--- src/rtl/playfield_writer_if.sv ---
// Lock handshake between the game-logic FSM (master) and the playfield writer (slave).
interface playfield_writer_if;
  logic        lock_valid;
  logic        lock_ready;
  logic [3:0]  piece_x;
  logic [4:0]  piece_y;
  logic [15:0] piece_mask;

  modport master (output lock_valid, piece_x, piece_y, piece_mask, input lock_ready);
  modport slave  (input lock_valid, piece_x, piece_y, piece_mask, output lock_ready);
endinterface

--- src/rtl/playfield_writer.sv ---
// Tetris playfield store: merges locked pieces, collapses full rows bottom-up,
// reports lines cleared and exposes the board image to the color mapper.
module playfield_writer #(
  parameter int ROWS = 22,
  parameter int COLS = 12
) (
  input  logic                       Clk,
  input  logic                       Reset_n,
  input  logic                       clear_board,
  playfield_writer_if.slave          lk,
  output logic [ROWS-1:0][COLS-1:0]  row_contents,
  output logic                       busy,
  output logic                       done,
  output logic [2:0]                 lines_cleared,
  output logic                       top_out
);

  localparam int PW = $clog2(ROWS);
  localparam int CW = $clog2(COLS);

  typedef enum logic [1:0] {IDLE, SCAN, SHIFT, DONE} state_t;

  state_t                     state_q;
  logic [ROWS-1:0][COLS-1:0]  board_q, merged_d;
  logic [PW-1:0]              ptr_q, dst_q;
  logic [2:0]                 count_q, lines_q;
  logic                       done_q, top_q;
  logic                       accept;
  logic [5:0]                 ry;
  logic [4:0]                 cx;

  assign lk.lock_ready  = (state_q == IDLE) & ~clear_board;
  assign accept         = lk.lock_valid & lk.lock_ready;
  assign row_contents   = board_q;
  assign busy           = (state_q != IDLE);
  assign done           = done_q;
  assign lines_cleared  = lines_q;
  assign top_out        = top_q;

  // OR the 4x4 mask into the board; cells falling past the right or bottom edge are dropped, never wrapped.
  always_comb begin
    merged_d = board_q;
    ry       = '0;
    cx       = '0;
    for (int r = 0; r < 4; r++) begin
      for (int c = 0; c < 4; c++) begin
        ry = {1'b0, lk.piece_y} + 6'(r);
        cx = {1'b0, lk.piece_x} + 5'(c);
        if (lk.piece_mask[4*r+c] && (ry < 6'(ROWS)) && (cx < 5'(COLS)))
          merged_d[ry[PW-1:0]][cx[CW-1:0]] = 1'b1;
      end
    end
  end

  // Lock/scan/shift FSM; board, counters and status outputs are all registered here.
  always_ff @(posedge Clk or negedge Reset_n) begin
    if (!Reset_n) begin
      state_q <= IDLE;
      board_q <= '0;
      ptr_q   <= '0;
      dst_q   <= '0;
      count_q <= '0;
      lines_q <= '0;
      done_q  <= 1'b0;
      top_q   <= 1'b0;
    end else begin
      done_q <= 1'b0;
      top_q  <= (|board_q[0]) | (|board_q[1]);
      if (clear_board) begin
        // Wipe wins over everything; lines_cleared deliberately keeps the last report.
        board_q <= '0;
        state_q <= IDLE;
        count_q <= '0;
      end else begin
        case (state_q)
          IDLE: begin
            if (accept) begin
              board_q <= merged_d;
              ptr_q   <= PW'(ROWS - 1);
              count_q <= '0;
              state_q <= SCAN;
            end
          end
          SCAN: begin
            if (board_q[ptr_q] == {COLS{1'b1}}) begin
              dst_q   <= ptr_q;
              state_q <= SHIFT;
            end else if (ptr_q == '0) begin
              // done is high for exactly the single DONE cycle
              done_q  <= 1'b1;
              lines_q <= count_q;
              state_q <= DONE;
            end else begin
              ptr_q <= ptr_q - PW'(1);
            end
          end
          SHIFT: begin
            if (dst_q == '0) begin
              // ptr is left alone so the row that just dropped into it gets rechecked
              board_q[0] <= '0;
              count_q    <= count_q + 3'd1;
              state_q    <= SCAN;
            end else begin
              board_q[dst_q] <= board_q[dst_q - PW'(1)];
              dst_q          <= dst_q - PW'(1);
            end
          end
          DONE:    state_q <= IDLE;
          default: state_q <= IDLE;
        endcase
      end
    end
  end

endmodule

--- src/flat_wrapper.sv ---
// flat-port wrapper written by rule: the top's interface ports become plain ports
module playfield_writer_flat 
#(
  parameter int ROWS = 22,
  parameter int COLS = 12
)
  (Clk, Reset_n, clear_board, row_contents, busy, done, lines_cleared, top_out, lk_lock_valid, lk_piece_x, lk_piece_y, lk_piece_mask, lk_lock_ready);
  playfield_writer_if lk_i ();
  input  logic Clk;
  input  logic Reset_n;
  input  logic clear_board;
  output logic [ROWS-1:0][COLS-1:0] row_contents;
  output logic busy;
  output logic done;
  output logic [2:0] lines_cleared;
  output logic top_out;
  input wire logic [$bits(lk_i.lock_valid)-1:0] lk_lock_valid;
  input wire logic [$bits(lk_i.piece_x)-1:0] lk_piece_x;
  input wire logic [$bits(lk_i.piece_y)-1:0] lk_piece_y;
  input wire logic [$bits(lk_i.piece_mask)-1:0] lk_piece_mask;
  output wire logic [$bits(lk_i.lock_ready)-1:0] lk_lock_ready;
  assign lk_i.lock_valid = lk_lock_valid;
  assign lk_i.piece_x = lk_piece_x;
  assign lk_i.piece_y = lk_piece_y;
  assign lk_i.piece_mask = lk_piece_mask;
  assign lk_lock_ready = lk_i.lock_ready;
  playfield_writer #(.ROWS(ROWS), .COLS(COLS)) u_core (.Clk(Clk), .Reset_n(Reset_n), .clear_board(clear_board), .lk(lk_i), .row_contents(row_contents), .busy(busy), .done(done), .lines_cleared(lines_cleared), .top_out(top_out));
endmodule
--- config.mk ---
export PLATFORM = asap7
export DESIGN_NAME = playfield_writer_flat
export DESIGN_NICKNAME = d
export VERILOG_FILES = /design/src/rtl/playfield_writer_if.sv /design/src/rtl/playfield_writer.sv /design/src/flat_wrapper.sv
export SDC_FILE = /design/constraint.sdc
export NUM_CORES = 2
export LEC_CHECK = 0
export ABC_AREA = 1
export BUFFER_PORTS_ARGS = -buffer_cell BUFx2_ASAP7_75t_R
export CAP_MARGIN = 20
export CORE_MARGIN = 0.75
export CORE_UTILIZATION = 47
export CORNER = BC
export CTS_BUF_LIST = BUFx8_ASAP7_75t_R
export DETAILED_ROUTE_END_ITERATION = 12
export PLACE_DENSITY_LB_ADDON = 0.1
export SLEW_MARGIN = 20
export SYNTH_ARGS = -nofsm -noshare
export SYNTH_HDL_FRONTEND = slang
export SYNTH_SLANG_ARGS = --single-unit
--- constraint.sdc ---
# times in ps, capacitances in fF
create_clock -name Clk -period 290 [get_ports Clk]
set_input_delay 29 -clock Clk [delete_from_list [all_inputs] [get_ports Clk]]
set_output_delay 29 -clock Clk [all_outputs]
set_load 5 [all_outputs]
# Yosys cells after proc, flatten, opt, wreduce, memory -nomap -nowiden
# Cells that the tools add are included.
# Widths: inputs -> output; s select.
[word_totals] ff_bits=284 inputBits=29
[classes] add_sub_neg=9 order_cmp=28 n_eq_ne=13 muxes=89 bitwise=21 reduce_logical=57
[ops] cell="$mux 264" n=18
[ops] cell="$or 264x264->264" n=16
[ops] cell="$demux 12 s5" n=17
[ops] cell="$pmux 264 s2" n=1
[ops] cell="$bwmux 264" n=1
[ops] cell="$mux 252" n=1
[ops] cell="$mux 12" n=20
[ops] cell="$bmux 12 s5" n=2
[ops] cell="$lt 5x6->1 const B" n=7
[ops] cell="$logic_and 1x1->1" n=41
[ops] cell="$ge 5x1->1 const B" n=5
[ops] cell="$mux 5" n=5
[ops] cell="$reduce_or 12->1" n=2
[ops] cell="$lt 4x5->1 const B" n=4
[ops] cell="$pmux 5 s2" n=2
[ops] cell="$lt 6x5->1 const B" n=3
[ops] cell="$demux 1 s4" n=4
[ops] cell="$ge 4x1->1 const B" n=4
[ops] cell="$lt 5x4->1 const B" n=3
[ops] cell="$add 5x2->6 const B" n=2
[ops] cell="$eq 12x12->1 const B" n=1
[ops] cell="$add 4x2->5 const B" n=2
[ops] cell="$logic_not 5->1" n=2
[ops] cell="$mux 2" n=5
[ops] cell="27 further kinds" n=49

# Longest topological paths before layout
[depth] word_depth=41 mapped_depth=16

# Least setup slack after synthesis
# Ideal clock, no wire load.
[synth_path] path_kind="reg-to-reg" startpoint="register u_core.dst_q[1]" endpoint="register u_core.board_q (netlist bit u_core.row_contents[159])" setup_time_ps=15.2 arrival_ps=256.3 required_time_ps=274.8 slack_ps=18.5 path_stages_with_launch=13 synth_period_minus_slack_ps=271.5 path_cell_list="DFFASRHQNx1 > INVx1 > NOR2x1 > BUFx3 > BUFx3 > BUFx3 > AOI221x1 > AOI21x1 > OAI21x1 > NAND2x2 > BUFx3 > AOI21x1 > AOI21x1"
[synth_via] elab_chain_cells=8 word_cells_on_any_way=15 classes_between="add/sub: 1; order compare: 2; eq/ne: 1; mux: 8; reduce/logical: 3"
[synth_lines] item="from (decl)" line="playfield_writer.sv:25" rtl="logic [PW-1:0] ptr_q, dst_q;"
[synth_lines] item="from (signal assigned)" line="playfield_writer.sv:86" rtl="dst_q <= ptr_q;"
[synth_lines] item="from (signal assigned)" line="playfield_writer.sv:105" rtl="dst_q <= dst_q - PW'(1);"
[synth_lines] item="branches (longest 8 deep; another with $sub 5x1->5)"
[synth_lines] item="to (signal assigned)" line="playfield_writer.sv:78" rtl="board_q <= merged_d;"
[synth_lines] item="to (signal, indexed assignment)" line="playfield_writer.sv:104" rtl="board_q[dst_q] <= board_q[dst_q - PW'(1)];"
[synth_lines] item="to (decl)" line="playfield_writer.sv:24" rtl="logic [ROWS-1:0][COLS-1:0] board_q, merged_d;"
# Several ways; the timed one is not identified. The select of a mux whose other input is x is not followed.
# A chain may end at the register's enable or synchronous reset.

# Final worst setup path
[layout_path] startpoint="register u_core.dst_q[0]" endpoint="register u_core.board_q (netlist bit u_core.row_contents[193])"
# Same word-level chain as after synthesis.

==> summary.txt <==
Worst setup path
  – Worst path cell trace: BUFx3 -> AND2x4 -> BUFx12f -> AND3x1 -> INVx2 -> NAND2x1 -> INVx2 -> BUFx12f -> OA21x2 -> BUFx6f -> AND2x2 -> AO21x1 -> AOI22x1
  – Critical path's slowest cell: DFFASRHQNx1
  – Element type at the critical path end: register
  – WP data required: 345 ps
  – Crit path arrival time: about 370 ps
  – CP startpoint kind: register
  – Worst-path maximum fanout: 32
  – Critical path class: reg -> reg
  – CP peak stage delay: 43 ps

Place
  – IO Port Bufs: 299
  – DP HPWL: 32.06 mm
  – Placed Instances: 7930
  – Place WS: -11.34 ps
  – GPL Wtd Cong: 0.7280

Timing
  – RSZ-0062 raised after global routing: yes
  – Final Hold Vio Count: 0
  – Hold WS: 13.54 ps
  – Worst slew pin tran: 142.7 ps
  – Final-report max-slew violation count: 0
  – # setup viols final: 190
  – Clock Skew: 6.079 ps
  – Final Cycle Share: 1.071
  – Max_slew headroom: 0.5540
  – Post-route worst setup slack: -20.45 ps
  – Post-layout min period: 310.5 ps
  – Max Clk Rate: 3.221 GHz

Pwr
  – Power Density: 22040 mW/mm2
  – Overall power: 19.41 mW
  – Power Internal: 8.463 mW
  – Leakage Power: between 500 and 600 nW
  – Clock group share of total power: 0.071
  – Worst vdd rail ir drop: roughly 11 mV
  – Logic pwr share: 0.789
  – Flop pwr share: 0.140
  – Net switching fraction of the power: 0.5638
  – Switching Power: 10.94 mW

Clock network
  – CTS tree: done
  – Worst skew pair latency: 73 ps
  – Cts bufs inserted: 38
  – Clk slew on worst S/H paths: ~13 ps
  – Clock sink count: 284
  – Root buffer cell: BUFx8
  – Max Buffers Root-to-Sink: 3
  – H-tree levels: 2

Cells and area
  – Layout area overhead: 17.00%
  – Nets: 7747
  – Share of layout cells above drive strength 1: 0.3097
  – Ant diodes: 0
  – Finished Layout Cells: roughly 8100
  – Post-layout util: 0.5551
  – Number of fill cells in the layout: 9069

Logic synthesis
  – Area share of the largest cell type after synthesis: 0.1431
  – Ys async rst share: 1.000
  – Register bit count reported by yosys: 284
  – Seq/Total Area, Yosys: 0.1431
  – Synth Instances: approximately 6600
  – Top cells by area, synth: DFFASRHQNx1 14%, NAND2x1 12%, AOI21x1 7.5%
  – Ys flop type: DFFASRHQNx1
  – Post-Synthesis Cell Area: approximately 750 um2
  – Mean Syn Cell Area: 0.1139 um2
  – Biggest area consumer among synthesized cells: DFFASRHQNx1
  – Post-synth cell types: 45
  – Yosys warning count: 1

Global routing
  – First-pass GRT wire length: 53.02 mm
  – Tot GR Track Use: 0.2734
  – Pin count of the biggest net entering global routing: 69
  – Overflow after GRT: 0
  – Vias in the first global route: 64625

Die
  – Starting Density: 0.4745
  – Die width: a little over 40 um
  – Die footprint: 0.001723 mm2
  – FP Rows: 147
  – Top-Level Pins: 300
  – Die height: 41.51 um
  – Placeable core area: 0.001586 mm2

Route
  – First-pass detailed-route iteration total: 6
  – Wire per inst: 5.084 um
  – Final ANT Viol Nets: 0
  – Detailed-route via count: 82888
  – Drt drc: 0
  – Total Routed Length: about 41 mm
  – Vias per inst: 10.22
  – DRT iter0 DRCs: around 2000

Status
  – Failing checks: setup timing
  – Status: complete, but fails checks

Hold path
  – Hold Crit Class: in -> reg

Flow run
  – Max-Cap Viols: 0
==> layout by cell type, fill, tap and decap left out, types with 47 or more instances in the layout <==
cell | Yosys | layout
NAND2x2 | 24 | 47
NAND3x1 | 161 | 161
AO32x1 | 66 | 66
AND3x1 | 161 | 157
NOR2x1 | 629 | 619
BUFx2 | 415 | 303
AOI22x1 | 348 | 348
DFFASRHQNx1 | 284 | 284
AND2x2 | 394 | 393
NAND2x1 | 1058 | 1035
OAI21x1 | 428 | 428
BUFx3 | 179 | 744
INVx1 | 490 | 487
AOI221x1 | 219 | 219
OA21x2 | 274 | 274
AOI21x1 | 485 | 485
AO21x1 | 275 | 267
AND4x1 | 110 | 110
BUFx6f | 27 | 373
TIEHIx1 | 1 | 284
AO221x1 | 59 | 59
AO22x1 | 189 | 185
==> path summary, 6_finish.rpt <==
check                                                        to  slack (ps)                                 from  cells after the start
max                        u_core.row_contents[193]$_DFFE_PN0P_         -20          u_core.dst_q[0]$_DFFE_PN0P_                     13
max reg2reg                u_core.row_contents[193]$_DFFE_PN0P_         -20          u_core.dst_q[0]$_DFFE_PN0P_                     13
min reg2reg                 u_core.lines_cleared[0]$_DFFE_PN0P_          38  u_core.lines_cleared[0]$_DFFE_PN0P_                      1
max in group asynchronous  u_core.row_contents[222]$_DFFE_PN0P_         210                              Reset_n                      4
min                               u_core.state_q[0]$_DFFE_PN0P_          14                          clear_board                      6
min in group asynchronous  u_core.row_contents[215]$_DFFE_PN0P_          21                              Reset_n                      4
==> flip-flops by register name, indices dropped and copies added, names as in the netlist <==
register and cells:
u_core.state_q 2, u_core.ptr_q 5, u_core.done 1, u_core.top_out 1, u_core.dst_q 5, u_core.lines_cleared 3, u_core.count_q 3, u_core.row_contents 264
==> what timing repair did <==
| action | CTS | global route |
|---|---|---|
| cloned | 1 | 9 |
| endpoints found under the hold margin | 14 | 0 |
| hold buffers | 4 | 0 |
| gates resized for setup | 19 | 166 |
| endpoints found under the setup margin | 93 | 258 |
| setup buffers | 18 | 85 |
| pin swaps | 4 | 32 |
==> logic make-up after synthesis <==
kind of cell,synth area share
other,0.00005812
flip-flops,0.1431
XOR/XNOR,0.0006394
buffers and inverters,0.1069
AND/OR/NAND/NOR,0.3406
AO/OA/AOI/OAI,0.4087
==> per-layer routing <==
layer / GRT usage / vias to the layer above / wire [um]
M1: - / 24977 / -
M2: 0.5658 / 43991 / 11290
M3: 0.4750 / 11961 / 16860
M4: 0.2425 / 1777 / 10790
M5: 0.07383 / 180 / 2079
M6: 0.002718 / 2 / 185
M7: 0.0007396 / - / 13
==> critical path: cells and delay by family, from the launching register on <==
kind,cells,cell delay [ps]
AOI/OAI and AO/OA,3,59
buffers and inverters,6,86
DFF,1,43
and+or+nand+nor,4,71
==> cell type report <==
class,instances,area [um2],share of cell area
Multi-Input combinational cell,5112,567.0,0.6440
Timing Repair Buffer,1450,148.1,0.1683
Sequential cell,284,107.7,0.1223
Inverter,547,25.62,0.02910
Tie cell,284,12.42,0.01411
Tap cell,368,10.73,0.01219
Clock buffer,45,7.873,0.008942
Clock inverter,17,0.9331,0.001060
Timing Repair inverter,1,0.05832,0.00006624
==> stage by stage <==
step,area (um2),TNS (ps)
after floorplan,764.9,0
after global placement,853.5,-230.3
after detailed placement,853.5,-323.4
after CTS,865.4,-2.341
after global routing,880.5,-967.3
final,880.5,-1152
==> cells in the mapped netlist, types with 4 or more instances <==
| cell type | instances |
|---|---|
| BUFx6f | 27 |
| BUFx4f | 32 |
| NAND2x1 | 1058 |
| OR4x1 | 41 |
| OAI21x1 | 428 |
| AO221x1 | 59 |
| OR3x1 | 11 |
| NAND2x2 | 24 |
| AOI22x1 | 348 |
| BUFx2 | 415 |
| OA21x2 | 274 |
| AO32x1 | 66 |
| NAND3x1 | 161 |
| BUFx12f | 4 |
| AO22x1 | 189 |
| DFFASRHQNx1 | 284 |
| AOI211x1 | 35 |
| NAND3x2 | 7 |
| BUFx4 | 7 |
| AND2x2 | 394 |
| INVx1 | 490 |
| BUFx3 | 179 |
| OR2x2 | 17 |
| INVx4 | 5 |
| OAI22x1 | 24 |
| AO21x1 | 275 |
| INVx2 | 39 |
| INVx3 | 13 |
| AND2x4 | 6 |
| NOR2x1 | 629 |
| OA211x2 | 17 |
| AOI21x1 | 485 |
| NOR2x2 | 25 |
| AND3x1 | 161 |
| NOR3x1 | 37 |
| AND4x1 | 110 |
| AOI221x1 | 219 |
==> power groups by stage <==
stage | registers, mW | clock network [mW] | logic (mW)
finish | 2.71 | 1.38 | 15.3
global route | 2.71 | 1.40 | 15.4
CTS | 2.67 | 1.34 | 13.8
detailed placement | 2.70 | 0 | 13.6
global placement | 2.70 | 0 | 13.6
floorplan | 2.51 | 0 | 9.45
Note: power is estimated with default switching activity, not from simulation.
